File: src/rtl/axis_credit_tx.sv
// axis_credit_tx
//   Transmit end of a credit-based stream link. Beats from a local AXI-stream
//   source are forwarded as a registered, valid-only stream (no ready) to a
//   remote receive buffer holding CREDITS slots. The far end returns one credit
//   pulse per slot freed. Holding in-flight beats to the credits on hand
//   replaces a long combinational tready path between distant regions.
//
// Parameters
//   WIDTH    data width in bits
//   CREDITS  far-end buffer slots (1..255); initial and maximum credit count
//   CW       credit counter width (derived)
//
// Ports
//   clk, rst        clock; asynchronous active-high reset
//   s_rx_tdata/tvalid/tready   upstream AXI-stream slave (tready from credit count only)
//   m_tx_tdata/tvalid          registered downstream stream, one-cycle pulse per beat
//   credit_return   one pulse per far-end slot freed (may repeat every cycle)
//   credit_cnt      credits currently held
//   credit_err      sticky credit-overflow flag, cleared only by rst
//
// Optional feature (macro AXIS_CREDIT_TX_STATS_EN)
//   Adds stat_beats (accepted beats) and stat_stalls (cycles with tvalid high
//   and tready low), both 32-bit, reset to 0, wrapping.
module axis_credit_tx #(
  parameter  int WIDTH   = 32,
  parameter  int CREDITS = 2,
  localparam int CW      = $clog2(CREDITS + 1)
) (
  input  logic             clk,
  input  logic             rst,
  input  logic [WIDTH-1:0] s_rx_tdata,
  input  logic             s_rx_tvalid,
  output logic             s_rx_tready,
  output logic [WIDTH-1:0] m_tx_tdata,
  output logic             m_tx_tvalid,
  input  logic             credit_return,
  output logic [CW-1:0]    credit_cnt,
`ifdef AXIS_CREDIT_TX_STATS_EN
  output logic [31:0]      stat_beats,
  output logic [31:0]      stat_stalls,
`endif
  output logic             credit_err
);

  localparam logic [CW-1:0] CNT_MAX = CW'(CREDITS);
  localparam logic [CW-1:0] CNT_ONE = CW'(1);

  logic [CW-1:0]    cnt_q, cnt_d;
  logic             err_q, err_d;
  logic             vld_q;
  logic [WIDTH-1:0] data_q;
  logic             accept;

  // Ready comes only from the registered count, so the upstream handshake
  // never sees a combinational path from the far end or from tvalid.
  assign s_rx_tready = (cnt_q != '0);
  assign accept      = s_rx_tvalid & s_rx_tready;

  always_comb begin
    cnt_d = cnt_q;
    err_d = err_q;
    unique case ({accept, credit_return})
      2'b10: cnt_d = cnt_q - CNT_ONE;
      2'b01: begin
        // A return while already full means the far end freed a slot we never
        // filled: saturate and flag it.
        if (cnt_q == CNT_MAX) err_d = 1'b1;
        else                  cnt_d = cnt_q + CNT_ONE;
      end
      default: ; // idle, or accept and return cancel out
    endcase
  end

  always_ff @(posedge clk or posedge rst) begin
    if (rst) begin
      cnt_q <= CNT_MAX;
      err_q <= 1'b0;
    end else begin
      cnt_q <= cnt_d;
      err_q <= err_d;
    end
  end

  // Output stage: valid pulses for exactly one cycle per accepted beat; data
  // holds its last value between beats.
  always_ff @(posedge clk or posedge rst) begin
    if (rst) begin
      vld_q  <= 1'b0;
      data_q <= '0;
    end else begin
      vld_q <= accept;
      if (accept) data_q <= s_rx_tdata;
    end
  end

  assign m_tx_tvalid = vld_q;
  assign m_tx_tdata  = data_q;
  assign credit_cnt  = cnt_q;
  assign credit_err  = err_q;

`ifdef AXIS_CREDIT_TX_STATS_EN
  logic [31:0] beats_q, stalls_q;

  always_ff @(posedge clk or posedge rst) begin
    if (rst) begin
      beats_q  <= '0;
      stalls_q <= '0;
    end else begin
      if (accept)                     beats_q  <= beats_q + 32'd1;
      if (s_rx_tvalid && !s_rx_tready) stalls_q <= stalls_q + 32'd1;
    end
  end

  assign stat_beats  = beats_q;
  assign stat_stalls = stalls_q;
`endif

endmodule

File: config.mk
export PLATFORM = asap7
export DESIGN_NAME = axis_credit_tx
export DESIGN_NICKNAME = d
export VERILOG_FILES = /design/src/rtl/axis_credit_tx.sv
export SDC_FILE = /design/constraint.sdc
export NUM_CORES = 1
export LEC_CHECK = 0
export BUFFER_PORTS_ARGS = -buffer_cell BUFx2_ASAP7_75t_R
export CAP_MARGIN = 20
export CORE_UTILIZATION = 50
export CORNER = WC
export DETAILED_ROUTE_END_ITERATION = 7
export GPL_ROUTABILITY_DRIVEN = 0
export HOLD_SLACK_MARGIN = 2.0
export PLACE_DENSITY = 0.87
export SYNTH_ARGS = -nofsm -noshare
export SYNTH_HDL_FRONTEND = slang
export SYNTH_SLANG_ARGS = --single-unit
File: constraint.sdc
# times in ps, capacitances in fF
create_clock -name clk -period 385 [get_ports clk]
set_clock_uncertainty 20 [all_clocks]
set_input_delay 77 -clock clk [delete_from_list [all_inputs] [get_ports clk]]
set_output_delay 77 -clock clk [all_outputs]
set_load 2 [all_outputs]
File: asap7_excerpts/config.mk
# Some lines of asap7/config.mk
# The design's config.mk overrides what is set with ?=.
export DONT_USE_CELLS          = *x1p*_ASAP7* *xp*_ASAP7*
export DONT_USE_CELLS          += SDF* ICG*
export MIN_ROUTING_LAYER       ?= M2
export MIN_CLK_ROUTING_LAYER   ?= M4
export MAX_ROUTING_LAYER       ?= M7
File: asap7_excerpts/tech.lef
# Some lines of asap7/lef/asap7_tech_1x_201209.lef
LAYER M2
  TYPE ROUTING ;
  DIRECTION HORIZONTAL ;
  WIDTH 0.018 ;
  PITCH 0.045 0.036 ;
END M2
LAYER M3
  TYPE ROUTING ;
  DIRECTION VERTICAL ;
  PITCH 0.036 ;
  WIDTH 0.018 ;
END M3
LAYER M4
  TYPE ROUTING ;
  DIRECTION HORIZONTAL ;
  PITCH 0.048 ;
  WIDTH 0.024 ;
END M4
LAYER M5
  TYPE ROUTING ;
  DIRECTION VERTICAL ;
  PITCH 0.048 ;
  WIDTH 0.024 ;
END M5
LAYER M6
  TYPE ROUTING ;
  DIRECTION HORIZONTAL ;
  PITCH 0.064 ;
  WIDTH 0.032 ;
END M6
LAYER M7
  TYPE ROUTING ;
  DIRECTION VERTICAL ;
  PITCH 0.064 ;
  WIDTH 0.032 ;
  TYPE ROUTING ;
  DIRECTION VERTICAL ;
END M7
# Some lines of asap7/lef/asap7sc7p5t_28_R_1x_220121a.lef
SITE asap7sc7p5t
  CLASS CORE ;
  SIZE 0.054 BY 0.270 ;
END asap7sc7p5t
File: asap7_excerpts/setRC.tcl
# Some lines of asap7/setRC.tcl
# kohm/um and fF/um, for estimates until the routed wires are extracted.
set_layer_rc -layer M2 -resistance 4.62311E-02 -capacitance 1.84542E-01
set_layer_rc -layer M3 -resistance 3.63251E-02 -capacitance 1.53955E-01
set_layer_rc -layer M4 -resistance 2.03083E-02 -capacitance 1.89434E-01
set_layer_rc -layer M5 -resistance 1.93005E-02 -capacitance 1.71593E-01
set_layer_rc -layer M6 -resistance 1.18619E-02 -capacitance 1.76146E-01
set_layer_rc -layer M7 -resistance 1.25311E-02 -capacitance 1.47030E-01
set_wire_rc -signal -resistance 3.23151E-02 -capacitance 1.73323E-01
set_wire_rc -clock -resistance 5.13971E-02 -capacitance 1.44549E-01
File: asap7_excerpts/cells.lib
/* Excerpt of the cell library that the flow read, with its values unchanged. Cells: for some kinds
   of gate, the type with the most total area after synthesis (run 1). Some cells of the worst setup
   path after layout (run 1) are included. Delay tables are given for some arcs of that path. All
   files have the units and conditions of the first. Everything else is left out. */
/* asap7/lib/NLDM/asap7sc7p5t_AO_RVT_SS_nldm_211120.lib.gz */
library (asap7sc7p5t_AO_RVT_SS_nldm_211120) {
  delay_model : table_lookup;
  capacitive_load_unit (1,ff);
  leakage_power_unit : "1pW";
  time_unit : "1ps";
  voltage_unit : "1V";
  nom_temperature : 100;
  nom_voltage : 0.63;
  operating_conditions (PVT_0P63V_100C) {
    process : 1;
    temperature : 100;
    voltage : 0.63;
  }
  cell (AO21x1_ASAP7_75t_R) {
    area : 0.08748;
    leakage_power () {
      value : 1595.57;
    }
    pin (Y) {
      direction : output;
      function : "(A1 * A2) + (B)";
      max_capacitance : 46.08;
    }
    pin (A1) {
      direction : input;
      capacitance : 0.514506;
    }
    pin (A2) {
      direction : input;
      capacitance : 0.528252;
    }
    pin (B) {
      direction : input;
      capacitance : 0.529141;
    }
  }
}
/* asap7/lib/NLDM/asap7sc7p5t_INVBUF_RVT_SS_nldm_220122.lib.gz */
library (asap7sc7p5t_INVBUF_RVT_SS_nldm_211120) {
  lu_table_template (delay_template_7x7_x1) {
    variable_1 : input_net_transition;
    variable_2 : total_output_net_capacitance;
  }
  cell (BUFx2_ASAP7_75t_R) {
    area : 0.0729;
    pin (Y) {
      direction : output;
      function : "A";
      max_capacitance : 92.16;
      timing () {
        related_pin : "A";
        timing_sense : positive_unate;
        timing_type : combinational;
        cell_rise (delay_template_7x7_x1) {
          index_1 ("5, 10, 20, 40, 80, 160, 320");
          index_2 ("1.44, 2.88, 5.76, 11.52, 23.04, 46.08, 92.16");
          values ( \
            "24.4071, 29.7048, 39.3654, 58.0474, 95.0163, 168.819, 316.285", \
            "26.3042, 31.6256, 41.1868, 59.9505, 96.839, 170.67, 318.201", \
            "29.897, 35.1704, 44.8399, 63.53, 100.531, 174.337, 321.807", \
            "36.702, 41.9959, 51.6744, 70.2806, 107.291, 181.112, 328.579", \
            "46.8935, 52.3365, 62.1418, 80.8792, 117.768, 191.583, 339.081", \
            "60.9308, 66.7068, 76.5867, 95.437, 132.318, 205.994, 353.48", \
            "79.8397, 86.3696, 96.8407, 115.442, 152.355, 226.391, 373.977" \
          );
        }
      }
    }
    pin (A) {
      direction : input;
      capacitance : 0.5065;
    }
  }
  cell (BUFx6f_ASAP7_75t_R) {
    area : 0.1458;
    leakage_power () {
      value : 5657.71;
    }
    pin (Y) {
      direction : output;
      function : "A";
      max_capacitance : 184.32;
    }
    pin (A) {
      direction : input;
      capacitance : 1.11924;
    }
  }
  cell (INVx1_ASAP7_75t_R) {
    area : 0.04374;
    leakage_power () {
      value : 707.158;
    }
    pin (Y) {
      direction : output;
      function : "!A";
      max_capacitance : 46.08;
      timing () {
        related_pin : "A";
        timing_sense : negative_unate;
        timing_type : combinational;
        cell_rise (delay_template_7x7_x1) {
          index_1 ("5, 10, 20, 40, 80, 160, 320");
          index_2 ("0.72, 1.44, 2.88, 5.76, 11.52, 23.04, 46.08");
          values ( \
            "9.93603, 14.6233, 23.8787, 42.3144, 79.1168, 152.711, 299.817", \
            "11.7055, 16.4251, 25.6911, 44.1006, 80.8881, 154.471, 301.598", \
            "15.21, 20.0288, 29.3156, 47.7034, 84.4857, 158.116, 305.027", \
            "20.1677, 26.8262, 36.9058, 55.3468, 92.0173, 165.379, 312.396", \
            "26.7299, 36.0015, 49.924, 70.5385, 107.323, 180.453, 327.172", \
            "35.0102, 47.861, 67.3146, 96.2208, 137.845, 211.234, 357.597", \
            "45.5214, 63.2034, 89.6068, 130.32, 188.379, 272.288, 419.513" \
          );
        }
      }
    }
    pin (A) {
      direction : input;
      capacitance : 0.578766;
    }
  }
}
/* asap7/lib/NLDM/asap7sc7p5t_OA_RVT_SS_nldm_211120.lib.gz */
library (asap7sc7p5t_OA_RVT_SS_nldm_211120) {
  cell (OA21x2_ASAP7_75t_R) {
    area : 0.10206;
    leakage_power () {
      value : 2495.68;
    }
    pin (Y) {
      direction : output;
      function : "(A1 * B) + (A2 * B)";
      max_capacitance : 92.16;
    }
    pin (A1) {
      direction : input;
      capacitance : 0.513005;
    }
    pin (A2) {
      direction : input;
      capacitance : 0.542924;
    }
    pin (B) {
      direction : input;
      capacitance : 0.531608;
    }
  }
}
/* asap7/lib/NLDM/asap7sc7p5t_SEQ_RVT_SS_nldm_220123.lib */
library (asap7sc7p5t_SEQ_RVT_SS_nldm_220123) {
  lu_table_template (delay_template_7x7) {
    variable_1 : input_net_transition;
    variable_2 : total_output_net_capacitance;
  }
  cell (DFFASRHQNx1_ASAP7_75t_R) {
    area : 0.37908;
    leakage_power () {
      value : 4004.39;
    }
    pin (QN) {
      direction : output;
      function : "IQN";
      max_capacitance : 46.08;
      timing () {
        related_pin : "CLK";
        timing_sense : non_unate;
        timing_type : rising_edge;
        cell_fall (delay_template_7x7) {
          index_1 ("5, 10, 20, 40, 80, 160, 320");
          index_2 ("0.72, 1.44, 2.88, 5.76, 11.52, 23.04, 46.08");
          values ( \
            "80.3453, 89.6984, 103.894, 124.444, 157.11, 215.258, 327.35", \
            "82.1774, 91.5516, 105.75, 126.286, 158.988, 217.08, 329.112", \
            "85.879, 95.2297, 109.433, 129.978, 162.66, 220.817, 332.963", \
            "92.7843, 102.134, 116.347, 136.878, 169.595, 227.733, 339.94", \
            "103.8, 113.186, 127.4, 147.952, 180.674, 238.76, 350.848", \
            "119.48, 128.851, 143.06, 163.615, 196.357, 254.443, 366.515", \
            "141.763, 151.05, 165.217, 185.76, 218.484, 276.574, 388.898" \
          );
        }
      }
    }
    pin (CLK) {
      direction : input;
      capacitance : 0.433982;
    }
    pin (D) {
      direction : input;
      capacitance : 0.527811;
    }
    pin (RESETN) {
      direction : input;
      capacitance : 0.704025;
    }
    pin (SETN) {
      direction : input;
      capacitance : 1.02641;
    }
    ff (IQN,IQNN) {
      clear : "!SETN";
      clocked_on : "CLK";
      next_state : "!D";
      preset : "!RESETN";
    }
  }
}
Use of the excerpt's cells after synthesis (run 1)
{ "synth_cell_usage": {"columns": ["lib_cell", "n", "total_area_um2"], "rows": [
  ["DFFASRHQNx1", 36, 13.647],
  ["OA21x2", 32, 3.266],
  ["AO21x1", 33, 2.887],
  ["INVx1", 39, 1.706],
  ["BUFx6f", 5, 0.729],
  ["types not in the excerpt (13)", 19, 2.143],
  ["total", 164, 24.378]
]} }

Cell delays on the worst setup path of the routed design (run 1)
With extracted wires. A load is pins plus wire; the timer also models wire resistance, so a delay can differ from the table's value at that load.
{ "layout_path_start": {"kind": "reg2out", "launch_clk_at_ps": 74.5} }
{ "layout_arcs": {"columns": ["lib_cell", "arc", "edge_in_out", "input_wire_delay_ps", "input_slew_ps", "fanout", "load_cap_fF", "arc_delay_ps", "t_out_ps"], "rows": [
  ["DFFASRHQNx1", "CLK->QN", "rise->fall", 0.0, 46.1, 4, 3.83, 124.7, 199.1],
  ["INVx1", "A->Y", "fall->rise", 0.3, 70.9, 4, 2.42, 42.7, 242.1],
  ["BUFx2", "A->Y", "rise->rise", 0.2, 52.7, 1, 2.29, 43.0, 285.4]
]} }
{ "layout_capture": {"t_arrival_ps": 285.6, "required_ps": 288.0, "setup_slack_ps": 2.4} }

==> flow_summary.ini, run 1 <==
[detailed_routing]
dr.pass1.iters = 3
dr_total_vias = 1991
antenna_left = 0
drt_iter0_markers = 39
route.detailed.drc = 0
finalWirelength_um = 532
post_drt_via_cell_ratio = 5.59
wl_per_cell_um = 1.49

[setup_path]
worst-path-max-fanout = 4
crit_path_top_delay_cell = DFFASRHQNx1
cp_cell_sequence = INVx1 -> BUFx2
start_kind = flip-flop
cpPeakStageDelay_ps = 125
cp.arrival_ps = 286
worstSetupPathType = flip-flop to primary output
crit_path_end_kind = primary output
required_ps = 288

[status]
status = completed

[global_route]
grt_first_pass_wirelength_um = 798
grt_max_degree = 26
grt_overflow = 0
grt_use_total = 0.0791
grt_pass1_vias = 1857

[synthesis]
syn_area_um2 = 24.4
avgSynthCellArea_um2 = 0.149
syn_inst = 164
ys_warn_count = 1
synth_seq_cells = 36
seq_area_frac_synth = 0.560
yosys.cell_types.count = 18

[timing]
setup_ws_ps = 2.42
max_slew_margin = 0.525
worst_slew_pin_slew_ps = 152
min_period_over_period = 0.994
max_freq_mhz = 2610
hold_viol = 0
period_needed_ps = 383
rsz0062_at_grt = yes
setup_viol_count_final = 0
slew_viol_final = 0
tns_ps = 0

[job]
maxCapViolCount = 0

[placement]
place_area_um2 = 31.8
placed_cells = 316
port_buffers = 72
dpl_worst_slack_ps = 13.2
dpl.hpwl_um = 374

[final_layout]
layout-drive-gt1-share = 0.520
fillerInstances = 259
final_core_util = 0.752
diodes = 0
final_common_cell = BUFx2
area_growth_pct = 43.8
mostFrequentLayoutCells = BUFx2, INVx1, DFFASRHQNx1, TIEHIx1, AO21x1
finish.instance_area_um2 = 35.1
fin_nets = 342
final_cells = 356

[floorplanning]
dieHeight_um = 8.98
dieArea_um2 = 80.7
core_area_um2 = 46.7
start_util = 0.523
row_count = 25
die_w_um = 8.98
ioPinCount = 73

[clock_network]
clockRootBuffer = BUFx2
cts_buffers = 5
cts_buffer_depth = 2
htree_num_levels = 2
cts_tree = built
clk_latency_ps = 75
clock_sinks = 36
clk_pin_slew_ps = 50

[power]
p_leak_uw = 0.322
ir_drop_mv = 3.10
power_density_nw_per_um2 = 12900

[hold_path]
hold_path.class = input port to asynchronous set/reset pin
==> where the power goes <==
group	total (µW)	switching [µW]	internal (µW)	leakage, µW
sequential	165	14.0	151	0.0953
clock	47.2	26.3	20.9	0.00990
combinational	240	116	124	0.217
==> cell families (layout without fill, tap and decap cells) <==
family                 count (synthesis)  count (layout)  synth area share
other                                  1              36           0.00179
flip-flops                            36              36             0.560
AND/OR/NAND/NOR                        6               6            0.0281
XOR/XNOR                               1               1           0.00658
buffers and inverters                 51             158             0.131
AO/OA/AOI/OAI                         69              69             0.273
==> metrics by stage <==
step           total power [µW]  hold WS [ps]
5_1_grt                     469          2.52
4_1_cts                     445          4.21
3_5_place_dp                395          60.8
6_report                    452          6.30
3_3_place_gp                391          61.1
2_1_floorplan               341          57.4
==> area by class of cell <==
type	instances	area, µm²	share of cell area
tie	36	1.57	0.0449
sequential	36	13.6	0.389
inverter	39	1.74	0.0495
clock buffer	7	0.642	0.0183
tap	50	1.46	0.0416
multi-input combinational	76	7.49	0.214
timing repair buffer	112	8.51	0.243
==> synth_stat cells <==
cell type / n / area (µm²)
BUFx6f: 5 / 0.729
OR4x1: 1 / 0.102
INVx1: 39 / 1.71
DFFASRHQNx1: 36 / 13.6
BUFx5: 5 / 0.583
OA22x2: 1 / 0.146
AO21x1: 33 / 2.89
XNOR2x2: 1 / 0.160
NAND2x1: 1 / 0.0875
NAND2x2: 2 / 0.292
OR4x2: 1 / 0.117
AND3x1: 1 / 0.0875
OA21x2: 32 / 3.27
BUFx3: 2 / 0.175
TIEHIx1: 1 / 0.0437
OA211x2: 1 / 0.117
OAI21x1: 1 / 0.117
AOI21x1: 1 / 0.117
==> layer usage <==
| metal | routed length [µm] | share of wire | up-vias | global-route usage |
|---|---|---|---|---|
| M1 | - | - | 762 | - |
| M2 | 159 | 0.30 | 1028 | 0.153 |
| M3 | 263 | 0.49 | 163 | 0.152 |
| M4 | 74 | 0.14 | 38 | 0.0414 |
| M5 | 35 | 0.066 | 0 | 0.0434 |
| M6 | 0 | 0 | 0 | 0 |
| M7 | 0 | 0 | - | 0 |
==> flip-flops by register name, summed over array words and instances, names as in the netlist <==
register and flops:
credit_err 1, m_tx_tdata 32, m_tx_tvalid 1, credit_cnt 2
==> critical path: cells and delay by family, from the launching register on <==
kind / cells / cell delay (ps)
buffers and inverters: 2 / 86
flip-flops: 1 / 125
==> worst paths after layout <==
path	slack (ps)	from	cells after the start	endpoint
min in group clk	9	s_rx_tdata[22]	2	m_tx_tdata[22]
setup / recovery	2	credit_cnt[0]	2	credit_cnt[0]
hold reg to reg	62	credit_err	1	credit_err
max in group asynchronous	226	rst	3	m_tx_tdata[30]
hold / removal	6	rst	2	m_tx_tdata[15]
setup reg to reg	13	credit_cnt[0]	5	m_tx_tdata[0]
==> what timing repair did <==
| action | in CTS | in global routing |
|---|---|---|
| pin swaps | 1 | 0 |
| endpoints found under the setup margin | 3 | 10 |
| hold buffers | 0 | 30 |
| hold endpoints to repair | 0 | 30 |
| setup buffers | 1 | 2 |
| resized for setup | 4 | 3 |
Power figures use the tool's default switching activity.
==> run 2: changes to the inputs <==
- ABC_AREA: not set -> 1
- CORE_ASPECT_RATIO: not set -> 1.4
==> flow_summary.ini, run 2 <==
[status]
status = completed

[setup_path]
cp_common_cell = BUFx2
critPathLaunch = credit_cnt[1]
ff2ff_setup_slack_ps = 14
crit_path_end_kind = primary output
cp.arrival_ps = 276
cpPeakStageDelay_ps = 101
start_kind = flip-flop
worstSetupPathType = flip-flop to primary output
crit_path_top_delay_cell = DFFASRHQNx1
r2r-start = credit_cnt[1]
path_delay_family = flip-flops
required_ps = 288
path_buf_inv = 2
cp_cell_sequence = BUFx2 -> NAND2x2 -> BUFx2
worst-path-max-fanout = 3

[clock_network]
cts_buffer_depth = 2
clk_pin_slew_ps = 52
cts_buffers = 5
clk_latency_ps = 76
clockRootBuffer = BUFx2
cts_tree = built
clock_sinks = 36
htree_num_levels = 2

[detailed_routing]
post_drt_via_cell_ratio = 5.48
antenna_left = 0
dr_total_vias = 1895
wl_per_cell_um = 1.44
route.detailed.drc = 0
finalWirelength_um = 497
drt_iter0_markers = 21
dr.pass1.iters = 3

[synthesis]
yosys.cell_types.count = 19
seq_area_frac_synth = 0.553
yosysTopAreaCell = DFFASRHQNx1
synthAdderAreaFrac = 0
ys_warn_count = 1
synth_comb_area_leader = compound AO/OA/AOI/OAI gates
yosys_most_used_dff = DFFASRHQNx1
avgSynthCellArea_um2 = 0.145
synthArstFlopShare = 1.00
synth_top_area_frac = 0.553
syn_area_um2 = 24.7
synth_compound_area_frac = 0.163
synth-xor-area-share = 0
syn_inst = 170
synth.most_common_cell = INVx1
synth_seq_cells = 36
synth.area.top_cells = DFFASRHQNx1, AO21x2, AND3x1
synth-simple-area-share = 0.154
synth_common_cells = INVx1, DFFASRHQNx1, AND3x1

[global_route]
grt_max_degree = 25
grt_use_total = 0.0806
grt_pass1_vias = 1907
grt_overflow = 0
grt_first_pass_wirelength_um = 823

[final_layout]
finish.instance_area_um2 = 34.1
largest_register_ffs = 32
diodes = 0
area_growth_pct = 38.1
layout-drive-gt1-share = 0.448
fin_nets = 321
mostFrequentLayoutCells = BUFx2, INVx1, DFFASRHQNx1, TIEHIx1, AND3x1
final_core_util = 0.714
final_common_cell = BUFx2

[power]
p_leak_uw = 0.304
ir_drop_mv = 6.52
power_uw = 449
power_density_nw_per_um2 = 13200

[floorplanning]
core_area_um2 = 47.7
row_count = 30
start_util = 0.517
ioPinCount = 73
dieHeight_um = 10.3
dieArea_um2 = 81.8
die_w_um = 7.94

[placement]
port_buffers = 72
place_area_um2 = 32.6
dpl.hpwl_um = 393

[timing]
hold_viol = 0
period_needed_ps = 373
min_period_over_period = 0.969
max_freq_mhz = 2680
holdWs_ps = 20.5
setup_viol_count_final = 0
tns_ps = 0
slew_viol_final = 0
rsz0062_at_grt = no
worst_slew_pin_slew_ps = 139
max_slew_margin = 0.564

[hold_path]
min-delay-start = s_rx_tdata[16]
hold_path.class = input port to flip-flop

[job]
maxCapViolCount = 0
[run 2: changes by cell type after synthesis, moves of 3 or more]
| cell | before | now |
|---|---|---|
| BUFx2 | 0 | 4 |
| BUFx4f | 0 | 3 |
| OA21x2 | 32 | 0 |
| AO21x2 | 0 | 29 |
| AND3x1 | 1 | 32 |
| BUFx5 | 5 | 0 |
| AO21x1 | 33 | 4 |
[run 2: what timing repair did]
item                                   4_1_cts  5_1_grt
endpoints found under the hold margin        5        0
setup endpoints to repair                    3        2
setup buffers                                3        1
resized for setup                            4        1
hold buffers                                 1        0
[run 2: cell type report]
type                       instances  area, µm²
clock buffer                       8      0.948
tap                               60       1.75
sequential                        36       13.6
timing repair buffer              85       6.44
inverter                          42       1.90
multi-input combinational         79       7.80
fill                             266       13.6
tie                               36       1.57
[run 2: metrics by stage]
step                cells  worst slack (ps)
floorplan             205              59.7
global placement      333              33.5
detailed placement    333              29.0
CTS                   345            -0.764
global route          346              1.68
finish                346              12.1
[run 2: cell families after synthesis]
logic type | after synthesis
buf+inv | 54
simple gates | 41
compound gates | 38
flops | 36
other cells | 1
[run 2: power breakdown]
group | leakage [µW] | switching, µW | internal, µW
Combinational | 0.203 | 119 | 108
Sequential | 0.0847 | 12.4 | 147
Clock | 0.0165 | 27.8 | 34.2
Total | 0.304 | 159 | 289
[run 2: path summary, 6_finish.rpt]
kind	endpoint	cells after the start
setup reg to reg	m_tx_tdata[30]	6
hold / removal	m_tx_tdata[16]	3
min in group asynchronous	m_tx_tdata[8]	3
hold reg to reg	credit_err	2
max in group asynchronous	m_tx_tdata[28]	4
setup / recovery	s_rx_tready	3
[run 2: worst register-to-register path, stage by stage, from the launching register on]
cell	delay, ps
DFFASRHQNx1	101
BUFx2	41
NAND2x2	22
BUFx3	35
BUFx2	54
AND3x1	49
AO21x2	25
[run 2: per-layer routing]
metal  global-route usage  vias up  share of wire  routed length [µm]
M2                  0.140     1000           0.30                 149
M1                      -      724              -                   -
M7                      0        -              0                   0
M4                 0.0424       47           0.10                  51
M5                 0.0439        0          0.080                  40
M6                      0        0              0                   0
M3                  0.168      124           0.52                 256
